**src/rtl/dma_request_arbiter_pkg.sv**
```systemverilog
// Shared types and helpers for the DMA request arbiter.
// Holds the FSM state encoding and the burst-length calculation.
package dma_arb_pkg;

  typedef enum logic [1:0] {
    IDLE  = 2'd0,
    CALC  = 2'd1,
    ISSUE = 2'd2,
    DONE  = 2'd3
  } state_e;

  function automatic int grant_w(input int n);
    return (n > 1) ? $clog2(n) : 1;
  endfunction

  localparam int NUM_REQ_DEF = 2;
  localparam int GRANT_W     = grant_w(NUM_REQ_DEF);

  // Burst = min(remaining, max burst, bytes left before the next boundary).
  // Boundary is a power of two, so the mask keeps the low address bits only.
  function automatic logic [31:0] burst_len(input logic [31:0] addr,
                                            input logic [31:0] rem,
                                            input logic [31:0] max_b,
                                            input logic [31:0] boundary);
    logic [31:0] room;
    logic [31:0] len;
    room = boundary - (addr & (boundary - 32'd1));
    len  = rem;
    if (max_b < len) len = max_b;
    if (room < len)  len = room;
    return len;
  endfunction

endpackage

```
**src/rtl/dma_request_arbiter_if.sv**
```systemverilog
// Requester-side and DMA-engine-side signals of the arbiter.
// slave = arbiter view, master = requesters/engine view.
interface dma_request_arbiter_if #(
  parameter int NUM_REQ = 2,
  parameter int GW      = dma_arb_pkg::grant_w(NUM_REQ)
);
  logic [NUM_REQ-1:0]       req_valid_i;
  logic [NUM_REQ-1:0]       req_read_i;
  logic [NUM_REQ-1:0][31:0] req_addr_i;
  logic [NUM_REQ-1:0][31:0] req_len_i;
  logic [NUM_REQ-1:0]       req_ready_o;
  logic [NUM_REQ-1:0]       req_done_o;
  logic                     dma_enable_o;
  logic                     dma_read_o;
  logic [31:0]              dma_addr_o;
  logic [31:0]              dma_len_o;
  logic                     dma_interrupt_i;
  logic                     busy_o;
  logic [GW-1:0]            grant_id_o;

  modport slave (
    input  req_valid_i, req_read_i, req_addr_i, req_len_i, dma_interrupt_i,
    output req_ready_o, req_done_o, dma_enable_o, dma_read_o, dma_addr_o,
           dma_len_o, busy_o, grant_id_o
  );

  modport master (
    output req_valid_i, req_read_i, req_addr_i, req_len_i, dma_interrupt_i,
    input  req_ready_o, req_done_o, dma_enable_o, dma_read_o, dma_addr_o,
           dma_len_o, busy_o, grant_id_o
  );
endinterface

```
**src/rtl/dma_request_arbiter_rr.sv**
```systemverilog
// Combinational round-robin pick: first valid requester after ptr_i.
module dma_rr_arbiter
  import dma_arb_pkg::*;
#(
  parameter int NUM_REQ = 2,
  parameter int GW      = GRANT_W
) (
  input  logic [NUM_REQ-1:0] valid_i,
  input  logic [GW-1:0]      ptr_i,
  output logic [NUM_REQ-1:0] gnt_o,
  output logic [GW-1:0]      gnt_idx_o,
  output logic               any_o
);

  always_comb begin
    gnt_o     = '0;
    gnt_idx_o = '0;
    any_o     = 1'b0;
    for (int i = 1; i <= NUM_REQ; i++) begin
      if (!any_o && valid_i[(int'(ptr_i) + i) % NUM_REQ]) begin
        any_o     = 1'b1;
        gnt_idx_o = GW'((int'(ptr_i) + i) % NUM_REQ);
        gnt_o[(int'(ptr_i) + i) % NUM_REQ] = 1'b1;
      end
    end
  end

endmodule

```
**src/rtl/dma_request_arbiter.sv**
```systemverilog
// Round-robin sharing of one DMA engine; splits transfers into capped,
// boundary-respecting bursts.
//   state | meaning
//   IDLE  | waiting for a request, grants combinationally
//   CALC  | compute next burst address/length
//   ISSUE | burst running on the engine, wait for interrupt
//   DONE  | one-cycle done pulse to the owner
module dma_request_arbiter
  import dma_arb_pkg::*;
#(
  parameter int NUM_REQ         = 2,
  parameter int MAX_BURST_BYTES = 256,
  parameter int BOUNDARY_BYTES  = 4096
) (
  input  logic                  clk,
  input  logic                  rst_n,
  dma_request_arbiter_if.slave  bus
);

  localparam int GW = grant_w(NUM_REQ);

  state_e             state_q, state_d;
  logic [GW-1:0]      rr_ptr_q, rr_ptr_d;
  logic [GW-1:0]      grant_q, grant_d;
  logic [31:0]        cur_addr_q, cur_addr_d;
  logic [31:0]        rem_len_q, rem_len_d;
  logic [31:0]        dma_addr_q, dma_addr_d;
  logic [31:0]        dma_len_q, dma_len_d;
  logic               dma_read_q, dma_read_d;
  logic [NUM_REQ-1:0] req_ready, req_done;
  logic [NUM_REQ-1:0] gnt;
  logic [GW-1:0]      gnt_idx;
  logic               gnt_any;

  dma_rr_arbiter #(.NUM_REQ(NUM_REQ), .GW(GW)) u_rr (
    .valid_i   (bus.req_valid_i),
    .ptr_i     (rr_ptr_q),
    .gnt_o     (gnt),
    .gnt_idx_o (gnt_idx),
    .any_o     (gnt_any)
  );

  always_comb begin
    state_d    = state_q;
    rr_ptr_d   = rr_ptr_q;
    grant_d    = grant_q;
    cur_addr_d = cur_addr_q;
    rem_len_d  = rem_len_q;
    dma_addr_d = dma_addr_q;
    dma_len_d  = dma_len_q;
    dma_read_d = dma_read_q;
    req_ready  = '0;
    req_done   = '0;
    case (state_q)
      IDLE: begin
        if (gnt_any) begin
          req_ready  = gnt;
          grant_d    = gnt_idx;
          rr_ptr_d   = gnt_idx;
          cur_addr_d = bus.req_addr_i[gnt_idx];
          rem_len_d  = bus.req_len_i[gnt_idx];
          dma_read_d = bus.req_read_i[gnt_idx];
          state_d    = (bus.req_len_i[gnt_idx] == 32'd0) ? DONE : CALC;
        end
      end
      CALC: begin
        dma_addr_d = cur_addr_q;
        dma_len_d  = burst_len(cur_addr_q, rem_len_q, 32'(MAX_BURST_BYTES),
                               32'(BOUNDARY_BYTES));
        state_d    = ISSUE;
      end
      ISSUE: begin
        if (bus.dma_interrupt_i) begin
          cur_addr_d = cur_addr_q + dma_len_q;
          rem_len_d  = rem_len_q - dma_len_q;
          state_d    = (rem_len_q == dma_len_q) ? DONE : CALC;
        end
      end
      DONE: begin
        req_done[grant_q] = 1'b1;
        state_d           = IDLE;
      end
      default: state_d = IDLE;
    endcase
  end

  always_ff @(posedge clk or negedge rst_n) begin
    if (!rst_n) begin
      state_q    <= IDLE;
      rr_ptr_q   <= GW'(NUM_REQ - 1);
      grant_q    <= '0;
      cur_addr_q <= '0;
      rem_len_q  <= '0;
      dma_addr_q <= '0;
      dma_len_q  <= '0;
      dma_read_q <= 1'b0;
    end else begin
      state_q    <= state_d;
      rr_ptr_q   <= rr_ptr_d;
      grant_q    <= grant_d;
      cur_addr_q <= cur_addr_d;
      rem_len_q  <= rem_len_d;
      dma_addr_q <= dma_addr_d;
      dma_len_q  <= dma_len_d;
      dma_read_q <= dma_read_d;
    end
  end

  assign bus.req_ready_o  = req_ready;
  assign bus.req_done_o   = req_done;
  assign bus.dma_enable_o = (state_q == ISSUE);
  assign bus.dma_read_o   = dma_read_q;
  assign bus.dma_addr_o   = dma_addr_q;
  assign bus.dma_len_o    = dma_len_q;
  assign bus.busy_o       = (state_q != IDLE);
  assign bus.grant_id_o   = grant_q;

endmodule

```
**src/flat_wrapper.sv**
```systemverilog
// flat-port wrapper written by rule: the top's interface ports become plain ports
module dma_request_arbiter_flat import dma_arb_pkg::*;
#(
  parameter int NUM_REQ         = 2,
  parameter int MAX_BURST_BYTES = 256,
  parameter int BOUNDARY_BYTES  = 4096
)
  (clk, rst_n, bus_req_valid_i, bus_req_read_i, bus_req_addr_i, bus_req_len_i, bus_dma_interrupt_i, bus_req_ready_o, bus_req_done_o, bus_dma_enable_o, bus_dma_read_o, bus_dma_addr_o, bus_dma_len_o, bus_busy_o, bus_grant_id_o);
  dma_request_arbiter_if #(.NUM_REQ(NUM_REQ)) bus_i ();
  input  logic clk;
  input  logic rst_n;
  input wire logic [$bits(bus_i.req_valid_i)-1:0] bus_req_valid_i;
  input wire logic [$bits(bus_i.req_read_i)-1:0] bus_req_read_i;
  input wire logic [$bits(bus_i.req_addr_i)-1:0] bus_req_addr_i;
  input wire logic [$bits(bus_i.req_len_i)-1:0] bus_req_len_i;
  input wire logic [$bits(bus_i.dma_interrupt_i)-1:0] bus_dma_interrupt_i;
  output wire logic [$bits(bus_i.req_ready_o)-1:0] bus_req_ready_o;
  output wire logic [$bits(bus_i.req_done_o)-1:0] bus_req_done_o;
  output wire logic [$bits(bus_i.dma_enable_o)-1:0] bus_dma_enable_o;
  output wire logic [$bits(bus_i.dma_read_o)-1:0] bus_dma_read_o;
  output wire logic [$bits(bus_i.dma_addr_o)-1:0] bus_dma_addr_o;
  output wire logic [$bits(bus_i.dma_len_o)-1:0] bus_dma_len_o;
  output wire logic [$bits(bus_i.busy_o)-1:0] bus_busy_o;
  output wire logic [$bits(bus_i.grant_id_o)-1:0] bus_grant_id_o;
  assign bus_i.req_valid_i = bus_req_valid_i;
  assign bus_i.req_read_i = bus_req_read_i;
  assign bus_i.req_addr_i = bus_req_addr_i;
  assign bus_i.req_len_i = bus_req_len_i;
  assign bus_i.dma_interrupt_i = bus_dma_interrupt_i;
  assign bus_req_ready_o = bus_i.req_ready_o;
  assign bus_req_done_o = bus_i.req_done_o;
  assign bus_dma_enable_o = bus_i.dma_enable_o;
  assign bus_dma_read_o = bus_i.dma_read_o;
  assign bus_dma_addr_o = bus_i.dma_addr_o;
  assign bus_dma_len_o = bus_i.dma_len_o;
  assign bus_busy_o = bus_i.busy_o;
  assign bus_grant_id_o = bus_i.grant_id_o;
  dma_request_arbiter #(.NUM_REQ(NUM_REQ), .MAX_BURST_BYTES(MAX_BURST_BYTES), .BOUNDARY_BYTES(BOUNDARY_BYTES)) u_core (.clk(clk), .rst_n(rst_n), .bus(bus_i));
endmodule
```
**config.mk**
```make
export PLATFORM = asap7
export DESIGN_NAME = dma_request_arbiter_flat
export DESIGN_NICKNAME = d
export VERILOG_FILES = /design/src/rtl/dma_request_arbiter_pkg.sv /design/src/rtl/dma_request_arbiter_if.sv /design/src/rtl/dma_request_arbiter_rr.sv /design/src/rtl/dma_request_arbiter.sv /design/src/flat_wrapper.sv
export SDC_FILE = /design/constraint.sdc
export NUM_CORES = 1
export LEC_CHECK = 0
export ABC_AREA = 1
export BUFFER_PORTS_ARGS = -buffer_cell BUFx2_ASAP7_75t_R
export CAP_MARGIN = 20
export CORE_ASPECT_RATIO = 0.8
export CORE_MARGIN = 1.2
export CORE_UTILIZATION = 30
export CORNER = WC
export CTS_CLUSTER_SIZE = 8
export DETAILED_ROUTE_END_ITERATION = 12
export HOLD_SLACK_MARGIN = 6.0
export SYNTH_ARGS = -nofsm -noshare
export SYNTH_HDL_FRONTEND = slang
export SYNTH_SLANG_ARGS = --single-unit
```
**constraint.sdc**
```tcl
# times in ps, capacitances in fF
create_clock -name clk -period 1183 [get_ports clk]
set_input_delay 177.45 -clock clk [delete_from_list [all_inputs] [get_ports clk]]
set_output_delay 177.45 -clock clk [all_outputs]
set_load 10 [all_outputs]
```
==> results of run 1 <==
==> cell type report <==
type | count | area, µm²
clock buffer | 12 | 2.158
clock inverter | 4 | 0.8165
fill | 2443 | 322.2
inverter | 163 | 7.348
multi-input combinational | 880 | 92.17
sequential | 110 | 41.70
tap | 146 | 4.257
tie | 133 | 5.817
timing repair buffer | 191 | 14.14
==> critical path: cells and delay by family, from the launching register on <==
kind	cells	cell delay, ps
buffers and inverters	3	288
DFF	1	154
and+or+nand+nor	1	66
==> registers in the layout, indices dropped and copies added (netlist names) <==
name	count
u_core.bus.dma_addr_o	32
u_core.cur_addr_q	32
u_core.rem_len_q	32
u_core.bus.dma_len_o	9
u_core.state_q	2
u_core.bus.dma_read_o	1
u_core.bus.grant_id_o	1
u_core.rr_ptr_q	1
==> metrics by stage <==
step	setup slack, ps	cells	utilization (%)	hold WS, ps	power [mW]
2_1_floorplan	527.7	1386	-	84.63	0.7639
3_3_place_gp	393.7	1623	33.72	89.07	0.8303
3_5_place_dp	385.9	1623	33.72	91.23	0.8346
4_1_cts	390.8	1639	34.32	91.34	0.8980
5_1_grt	369.6	1639	34.32	95.93	0.9339
6_report	391.8	1639	34.32	93.09	0.8962
==> power by group through the flow <==
| stage | Sequential [mW] | Clock [mW] | Combinational [mW] |
|---|---|---|---|
| after floorplan | 0.191 | 0 | 0.573 |
| after global placement | 0.226 | 0 | 0.604 |
| after detailed placement | 0.227 | 0 | 0.608 |
| after CTS | 0.225 | 0.0636 | 0.610 |
| after global routing | 0.229 | 0.0666 | 0.638 |
| final | 0.225 | 0.0628 | 0.608 |
==> worst min path at each step <==
| stage | endpoint | startpoint | slack [ps] | depth (start not counted) |
|---|---|---|---|---|
| floorplan | u_core.cur_addr_q[17] | u_core.cur_addr_q[17] | 85 | 1 |
| global placement | u_core.cur_addr_q[17] | u_core.cur_addr_q[17] | 89 | 1 |
| CTS | u_core.cur_addr_q[17] | u_core.cur_addr_q[17] | 91 | 1 |
| finish | u_core.cur_addr_q[17] | u_core.cur_addr_q[17] | 93 | 1 |
| detailed placement | u_core.cur_addr_q[17] | u_core.cur_addr_q[17] | 91 | 1 |
| global route | u_core.cur_addr_q[17] | u_core.cur_addr_q[17] | 96 | 1 |
==> cells by family after synthesis <==
logic type               after synthesis  share of synthesized area, %
AND/OR/NAND/NOR                      425                         27.85
AO/OA/AOI/OAI                        414                         29.37
XOR/XNOR                              38                         4.078
adder cells (fa/ha/maj)                3                        0.3609
flip-flops                           110                         27.90
other                                  2                       0.05853
buffers and inverters                263                         10.38
==> placed cells by master (no fill, tap or decap), types with 67 or more instances in the layout <==
cell / synthesis / final
AND2x2: 67 / 67
AO21x1: 132 / 131
AOI21x1: 68 / 68
BUFx2: 76 / 186
DFFASRHQNx1: 110 / 110
INVx1: 156 / 153
NAND2x1: 72 / 72
NOR2x1: 146 / 146
OA21x2: 97 / 97
OAI21x1: 82 / 82
TIEHIx1: 1 / 110
==> per-layer routing <==
layer	global-route usage (%)	vias up	part of all wire [%]
M1	-	4435	-
M2	19.57	6568	42
M3	13.55	732	43
M4	3.172	124	12
M5	1.736	0	3.3
M6	0	0	0
M7	0	-	0
==> metrics.md, run 1 <==
| Metric | Value |
|---|---|
| FF+latch count, synth | 110 |
| Routed Antenna Nets | 0 |
| Setup TNS Final | 0 ps |
| Yosys Warn Count | 1 |
| Measured slew at the worst slew-check pin | 252.4 ps |
| Leakage Power | 1589 nW |
| Nets | 1625 |
| Synth Flop Type | DFFASRHQNx1 |
| Worst r2r dst | u_core.state_q[1] |
| Worst EP arrival | 614 ps |
| Gate power share | 67.9% |
| WL M2 | 1668 µm |
| Die H | 22.36 µm |
| CP Data Required Time | 1006 ps |
| Ant diodes | 0 |
| Most frequent cell after synthesis | INVx1 |
| Max Cap Violations | 0 |
| Routed wl M4 | 464 µm |
| Sw Pwr | 0.4686 mW |
| CTS tree | built |
| # port buffers | 183 |
| CP max stage delay | 154 ps |
| Status | finished, final reports clean |
| Vias per cell | 7.236 |
| Die X-Extent | 27.35 µm |
| Fmax | 1264 MHz |
| Clock period minus final worst setup slack | 791.2 ps |
| Fin crit share | 66.88% |
| Clk Latency, worst-skew pair | 89 ps |
| Ratio of cells with drive above 1 in the final layout | 30.07% |
| Via count | 11860 |
| Syn Inst Count | 1255 |
| Worst VDD drop | 1.357 mV |
| Clk sinks | 110 |
| Element type at the critical path start | flop |
| Drt first pass iters | 4 |
| Seq pwr share | 25.1% |
| Placed cell areas | 165.4 µm² |
| CTS HTree Levels | 3 |
| Commonest cells in the netlist | 156 x INVx1, 146 x NOR2x1, 132 x AO21x1 |
| I/O Pins | 207 |
| Mapped Area | 149.5 µm² |
| Final setup viols | 0 |
| Part of the Yosys area used for sequential elements | 27.90% |
| CP Capture Type | primary output |
| Per-cell routed wire length | 2.430 µm |
| Clk root buf | BUFx8 |
| HPWL Detailed | 3096 µm |
| Critical-path top delay cell | DFFASRHQNx1 |
| Async set-reset flop share out of synthesis | 100.0% |
| Full die area | 611.7 µm² |
| Number of buffers inserted during clock tree synthesis | 9 |
| Crit-path max FO | 36 |
| Flop2flop setup slack | 486 ps |
| Initial Util | 30.46% |
| Core Rows | 73 |
| Worst Setup EP | bus_dma_enable_o |
| Hold Fails Final Rpt | 0 |
| DRC errors left | 0 |
| Number of setup buffers added after CTS | 0 |
| Global-route usage over all layers | 7.719% |
| Vias in the first global route | 10740 |
| Slew headroom | 21.13% |
| RSZ-0062 raised after global routing | no |
| Fin area | 168.4 µm² |
| GRT overflow | 0 |
| Leading area contributor after synthesis | DFFASRHQNx1 |
| Final number of max-transition violations | 0 |
| Layout area overhead | 12.68% |
| 1st-iter DRT viols | 182 |
| Clk slew on worst S/H paths | 32 ps |
| Clk buf depth | 2 |
| Crit-path cells | INVx1 > NOR2x1 > BUFx5 > BUFx2 |
| Largest net degree at the start of global routing | 68 |
| R2R depth | 9 |
| Resized cells post-CTS | 0 |
| R2r startpoint | u_core.rr_ptr_q |
| Min-Delay Path Class | reg2reg |
| Share of the synthesized area in the top cell type | 27.90% |
| Synthesized area per cell | 0.1191 µm² |
| Area contributors post-synth | DFFASRHQNx1 28%, NOR2x1 8.5%, AO21x1 7.7%, OA21x2 6.6%, OAI21x1 6.4% |
| Cell variety after synth | 39 |
| Total Wirelength | 3983 µm |
| Gpl congestion | 0.5667 |
| Net Sw Frac | 52.29% |
| Clk network pwr share | 7.0% |
| Int Power | 0.4260 mW |
| CTS Hold Bufs | 0 |
| WL M3 | 1719 µm |
| Classification of the worst setup path | reg2out |
| Worst Setup SP | u_core.state_q[0] |
| PwrDens | 5322 nW/µm² |
| First-pass GRT wire length | 5964 µm |
| Worst Skew | 8.297 ps |
| Core area | 490.7 µm² |
No activity file was read; power rests on OpenSTA's default activity.
==> run 2: changes to the inputs <==
Clock period 1183 ps to 815 ps, I/O delays scaled along.
==> metrics.md, run 2 (synthesis results as in run 1) <==
| Metric | Value |
|---|---|
| Status | finished, final reports clean |
| CP Data Required Time | 693 ps (-313 ps) |
| Most frequent cells in the layout | 189 x BUFx2, 153 x INVx1, 146 x NOR2x1, 131 x AO21x1 |
| Routed Antenna Nets | 0 (unchanged) |
| Crit-path max FO | 36 (unchanged) |
| Worst Setup SP | u_core.state_q[0] |
| # port buffers | 183 (unchanged) |
| Die X-Extent | 27.35 µm (unchanged) |
| Fill cells | 2442 (-0.041%) |
| Crit-path cells | INVx1 > NOR2x1 > BUFx3 > BUFx2 |
| WL M2 | 1675 µm (+0.42%) |
| Total Wirelength | 3987 µm (+0.10%) |
| Final number of max-transition violations | 0 (unchanged) |
| Slew headroom | 28.89% (+7.8 points) |
| Clk buf depth | 2 (unchanged) |
| Leakage Power | 1594 nW (+0.26%) |
| Vias per cell | 7.157 (-1.1%) |
| Global-route usage over all layers | 7.803% (+0.085 points) |
| Fmax | 1368 MHz |
| Clk root buf | BUFx8 |
| Measured slew at the worst slew-check pin | 227.5 ps (-24.86 ps) |
| Clk slew on worst S/H paths | 29 ps (-2 ps) |
| Drt first pass iters | 4 (unchanged) |
| Full die area | 611.7 µm² (unchanged) |
| Number of setup buffers added after CTS | 0 (unchanged) |
| Worst r2r dst | u_core.bus.dma_len_o[2] |
| Initial Util | 30.46% (unchanged) |
| CP Capture Type | primary output |
| Routed wl M4 | 458 µm (-1.3%) |
| Element type at the critical path start | flop |
| Setup TNS Final | 0 ps (unchanged) |
| Core Rows | 73 (unchanged) |
| Die H | 22.36 µm (unchanged) |
| PwrDens | 7741 nW/µm² (+45%) |
| Slack of the critical path | 83.84 ps (-308.0 ps) |
| Flop2flop setup slack | 141 ps (-344 ps) |
| GRT overflow | 0 (unchanged) |
| Max Cap Violations | 0 (unchanged) |
| Fin crit share | 89.71% |
| Layout area overhead | 12.61% (about the same) |
| CTS HTree Levels | 3 (unchanged) |
| Clk sinks | 110 (unchanged) |
| R2r startpoint | u_core.rem_len_q[1] |
| Commonest non-fill, non-tap cell in the layout | BUFx2 |
| 1st-iter DRT viols | 281 (+54%) |
| CTS Hold Bufs | 0 (unchanged) |
| Ant diodes | 0 (unchanged) |
| Resized cells post-CTS | 0 (unchanged) |
| RSZ-0062 raised after global routing | no |
| DR top layer | M5 |
| Critical-path top delay cell | DFFASRHQNx1 |
| I/O Pins | 207 (unchanged) |
| Number of buffers inserted during clock tree synthesis | 9 (unchanged) |
| DRC errors left | 0 (unchanged) |
| Hold Fails Final Rpt | 0 (unchanged) |
| Worst Skew | 6.218 ps (-2.079 ps) |
| Worst EP arrival | 609 ps (-5 ps) |
| Worst VDD drop | 3.273 mV (+140%) |
| Largest net degree at the start of global routing | 68 (unchanged) |
| Clk Latency, worst-skew pair | 85 ps (-4 ps) |
| WL M3 | 1736 µm (+0.99%) |
| Nets | 1628 (+0.18%) |
| CTS tree | built |
| Final setup viols | 0 (unchanged) |
| HPWL Detailed | 3091 µm (-0.17%) |
| CP max stage delay | 144 ps (-10 ps) |
| Min-Delay Path Class | in2async |
| Pre-CTS setup slack | 150.0 ps (-235.9 ps) |
| Clock period minus final worst setup slack | 731.2 ps |
| Core area | 490.7 µm² (unchanged) |
| First-pass GRT wire length | 6024 µm (+1.0%) |
| Ratio of cells with drive above 1 in the final layout | 30.21% (+0.14 points) |
| Per-cell routed wire length | 2.428 µm (about the same) |
| R2R depth | 12 (+3) |
| Via count | 11750 (-0.91%) |
| Vias in the first global route | 10740 (-0.037%) |
| Classification of the worst setup path | reg2out |
| Gpl congestion | 0.5773 (+1.9%) |
run 2: changes by cell type in the layout (fill, tap and decap cells not counted), sizes merged:
cell     change
BUF          +6
INV          -1
CKINVDC      -2
run 2: where the power goes:
part | total (mW) | internal [mW] | leakage [nW] | switching, mW
Clock | 0.0921 | 0.0485 | 50.4 | 0.0435
Sequential | 0.326 | 0.221 | 262 | 0.105
Combinational | 0.884 | 0.353 | 1280 | 0.530
Total | 1.30 | 0.623 | 1590 | 0.678
run 2: final cells by class:
type	count	area, µm²	area share, %
clock buffers	15	2.581	1.533
repair buffers	194	14.35	8.524
multi-input cells	880	92.17	54.76
well taps	146	4.257	2.529
flip-flops and latches	110	41.70	24.77
inverters	163	7.348	4.366
clock inverters	1	0.08748	0.05197
tie cells	133	5.817	3.456
run 2: routing by layer:
layer / GRT usage, % / up-vias
M1: - / 4441
M2: 19.79 / 6509
M3: 13.91 / 687
M4: 3.147 / 114
M5: 1.515 / 0
M6: 0 / 0
M7: 0 / -
run 2: stage by stage:
step / util (%) / std cells / instance area [µm²] / power (mW) / hold WS, ps
CTS: 34.30 / 1642 / 168.3 / 1.308 / 76.82
global route: 34.30 / 1642 / 168.3 / 1.361 / 74.50
finish: 34.30 / 1642 / 168.3 / 1.303 / 73.99
detailed placement: 33.76 / 1626 / 165.6 / 1.214 / 89.40
floorplan: - / 1386 / 155.2 / 1.108 / 79.41
global placement: 33.76 / 1626 / 165.6 / 1.207 / 87.87
run 2: how the worst max path moves through the flow:
stage                                    endpoint  cells after the start
after floorplan              u_core.rem_len_q[21]                     13
after global placement      u_core.cur_addr_q[26]                     11
after detailed placement  u_core.bus.dma_len_o[2]                     12
after CTS                        bus_dma_enable_o                      4
after global routing             bus_dma_enable_o                      4
final                            bus_dma_enable_o                      4
run 2: worst max-delay path: cells and delay by family, from the launching register on:
kind	cells	cell delay, ps
buffers and inverters	3	314
and+or+nand+nor	1	54
DFF	1	144
==> run 3: changes to the inputs <==
Settings changed: ABC_AREA 1 to default, CORE_UTILIZATION 30 to 50, PLACE_DENSITY from default to 0.74.
==> metrics.md, run 3 <==
| Metric | Value |
|---|---|
| Commonest non-fill, non-tap cell in the layout | BUFx2 |
| Gate power share | 67.3% (-0.6 points) |
| Worst Skew | 9.406 ps (+3.188 ps) |
| Final number of max-transition violations | 0 (unchanged) |
| Clk Latency, worst-skew pair | 107 ps (+22 ps) |
| Sw Pwr | 0.5708 mW (-16%) |
| CTS tree | built |
| Flop2flop setup slack | 54 ps (-87 ps) |
| Nets | 1492 (-8.4%) |
| Worst EP arrival | 830 ps (+221 ps) |
| 1st-iter DRT viols | 326 (+16%) |
| Worst r2r dst | u_core.rem_len_q[22] |
| Final setup viols | 0 (unchanged) |
| Post-synthesis compound-gate area fraction | 27.06% (-2.3 points) |
| Vias per cell | 8.072 (+13%) |
| Share of the synthesized area in the top cell type | 30.21% (+2.3 points) |
| Placed cell areas | 152.8 µm² (-7.7%) |
| Footprint of the multi-input gates | 81.37 µm² (-12%) |
| Ratio of cells with drive above 1 in the final layout | 34.19% (+4.0 points) |
| Net Sw Frac | 49.96% (-2.1 points) |
| Hold Fails Final Rpt | 0 (unchanged) |
| CP Capture Type | flop |
| Largest net degree at the start of global routing | 74 (+8.8%) |
| GRT overflow | 0 (unchanged) |
| Async set-reset flop share out of synthesis | 100.0% (unchanged) |
| Leakage Power | 1434 nW (-10%) |
| Worst VDD drop | 1.883 mV (-42%) |
| Gpl congestion | 0.6421 (+11%) |
| Fin crit share | 93.36% (+3.6 points) |
| Min-Delay Path Class | in2async |
| CTS HTree Levels | 3 (unchanged) |
| Element type at the critical path start | flop |
| Routed Antenna Nets | 0 (unchanged) |
| Total Wirelength | 3640 µm (-8.7%) |
| Layout area overhead | 12.81% |
| Synth Flop Type | DFFASRHQNx1 |
| Clk slew on worst S/H paths | 57 ps (+28 ps) |
| Clk root buf | BUFx4 |
| RSZ-0062 raised after global routing | no |
| Syn Inst Count | 1134 (-9.6%) |
| Setup TNS Final | 0 ps (unchanged) |
| Mapped Area | 138.0 µm² (-7.6%) |
| Register Area | 41.70 µm² (unchanged) |
| Most frequent cells in the layout | 199 x BUFx2, 123 x AO21x1, 122 x INVx1, 110 x DFFASRHQNx1, 110 x TIEHIx1 |
| I/O Pins | 207 (unchanged) |
| Die X-Extent | 20.98 µm (-23%) |
| Leading area contributor after synthesis | DFFASRHQNx1 |
| R2R depth | 11 (-1) |
| Full die area | 362.1 µm² (-41%) |
| Max Cap Violations | 0 (unchanged) |
| Commonest cells in the netlist | 126 x INVx1, 123 x AO21x1, 122 x BUFx2 |
| Global-route usage over all layers | 11.86% (+4.1 points) |
| Number of buffers inserted during clock tree synthesis | 9 (unchanged) |
| R2r startpoint | u_core.bus.dma_len_o[0] |
| Most frequent cell after synthesis | INVx1 |
| Seq pwr share | 26.0% (+1.0 points) |
| Core Rows | 54 (-26%) |
| Area contributors post-synth | DFFASRHQNx1 30%, AO21x1 7.8%, BUFx2 6.4%, AND2x2 5.4%, OA21x2 4.4% |
| Int Power | 0.5704 mW (-8.4%) |
| Per-cell routed wire length | 2.480 µm (+2.1%) |
| CP Data Required Time | 884 ps (+191 ps) |
| Measured slew at the worst slew-check pin | 246.9 ps (+19.35 ps) |
| Fill cells | 1569 (-36%) |
| CTS Hold Bufs | 0 (unchanged) |
| # port buffers | 183 (unchanged) |
| FF+latch count, synth | 110 (unchanged) |
| Via count | 11850 (+0.83%) |
| Clock period minus final worst setup slack | 760.9 ps (+29.70 ps) |
| Slew headroom | 22.85% (-6.0 points) |
| Adder-cell share of the synthesized area | 1.151% (+0.79 points) |
| Clk buf depth | 2 (unchanged) |
| Clk sinks | 110 (unchanged) |
| Resized cells post-CTS | 0 (unchanged) |
| Synthesized area per cell | 0.1217 µm² (+2.2%) |
| Largest family of logic cells by synthesized area | compound AO/OA/AOI/OAI gates |
| HPWL Detailed | 2716 µm (-12%) |
| Clk network pwr share | 6.6% (-0.5 points) |
| Simple-gate area share of the yosys netlist | 26.79% (-1.1 points) |
| PwrDens | 7338 nW/µm² (-5.2%) |
| Drt first pass iters | 4 (unchanged) |
| Yosys Warn Count | 1 (unchanged) |
| Fin area | 155.7 µm² (-7.5%) |
| DRC errors left | 0 (unchanged) |
| Crit-path max FO | 11 (-69%) |
| Fmax | 1314 MHz (-3.9%) |
| Vias in the first global route | 10380 (-3.3%) |
| Part of the Yosys area used for sequential elements | 30.21% (+2.3 points) |
| First-pass GRT wire length | 5589 µm (-7.2%) |
| Ant diodes | 0 (unchanged) |
| Status | finished, final reports clean |
| Number of setup buffers added after CTS | 0 (unchanged) |
| Cell variety after synth | 43 (+10%) |
| Die H | 17.26 µm (-23%) |
| Classification of the worst setup path | reg2reg |
| Initial Util | 51.11% (+21 points) |
| XOR/XNOR share of the synthesized area | 3.951% (-0.13 points) |
| Core area | 270.1 µm² (-45%) |
==> run 3: cell types whose count changed in the layout (fill, tap and decap cells not counted), moves of 17 or more <==
cell,previous run,this run
AND2x2,67,85
AND4x1,18,37
AO32x1,0,25
AOI21x1,68,17
INVx1,153,122
NAND2x1,72,55
NOR2x1,146,30
OA21x2,97,60
OAI21x1,82,19
OR3x1,14,67
OR4x1,2,31
XNOR2x2,7,27
XOR2x2,31,7
==> run 3: cell type report <==
type	instances	area share [%]
repair buffers	205	9.747
well taps	108	2.022
clock buffers	10	0.7210
multi-input cells	770	52.26
tie cells	133	3.736
inverters	126	3.596
flip-flops and latches	110	26.78
clock inverters	6	1.142
==> run 3: power groups by stage <==
| stage | Clock, mW | Sequential [mW] | Combinational [mW] |
|---|---|---|---|
| finish | 0.0758 | 0.297 | 0.769 |
| global route | 0.0803 | 0.302 | 0.800 |
| CTS | 0.0765 | 0.296 | 0.765 |
| detailed placement | 0 | 0.300 | 0.763 |
| global placement | 0 | 0.299 | 0.757 |
| floorplan | 0 | 0.272 | 0.706 |
==> run 3: worst max path at each step <==
stage | startpoint | endpoint | slack (ps)
5_1_grt | u_core.bus.dma_len_o[0] | u_core.rem_len_q[28] | 42
3_5_place_dp | u_core.bus.dma_len_o[1] | u_core.cur_addr_q[30] | 69
2_1_floorplan | u_core.bus.dma_len_o[0] | u_core.rem_len_q[22] | 26
3_3_place_gp | u_core.bus.dma_len_o[1] | u_core.cur_addr_q[30] | 81
6_report | u_core.bus.dma_len_o[0] | u_core.rem_len_q[22] | 54
4_1_cts | u_core.bus.dma_len_o[1] | u_core.cur_addr_q[30] | 62
==> run 3: cell families after synthesis <==
family,after synthesis
buffers and inverters,252
other,2
and+or+nand+nor,395
AOI/OAI and AO/OA,330
adders and majority gates,11
xor gates and xnor gates,34
DFF,110
==> run 3: critical path: stages (launching register included) <==
cell and delay [ps]:
DFFASRHQNx1 134, INVx1 56, AND2x2 47, FAx1 37, MAJx2 59, OA211x2 52
OA211x2 60, OA31x2 45, OR3x1 91, OR5x1 83, AO21x1 36, AOI22x1 22
==> run 3: metal layers <==
| metal | track usage [%] | wire, µm |
|---|---|---|
| M2 | 29.93 | 1347 |
| M3 | 22.48 | 1657 |
| M4 | 2.713 | 479 |
| M5 | 3.060 | 156 |
| M6 | 0 | 0 |
| M7 | 0 | 0 |
==> run 3: through the flow <==
step / hold WS, ps / power (mW) / instances / worst slack (ps) / utilization [%]
after floorplan: 79.41 / 0.9782 / 1265 / 26.21 / -
after global placement: 85.67 / 1.056 / 1452 / 81.40 / 56.59
after detailed placement: 85.79 / 1.062 / 1452 / 68.57 / 56.59
after CTS: 44.38 / 1.137 / 1468 / 61.92 / 57.66
after global routing: 32.35 / 1.182 / 1468 / 41.68 / 57.66
final: 35.66 / 1.143 / 1468 / 54.15 / 57.66
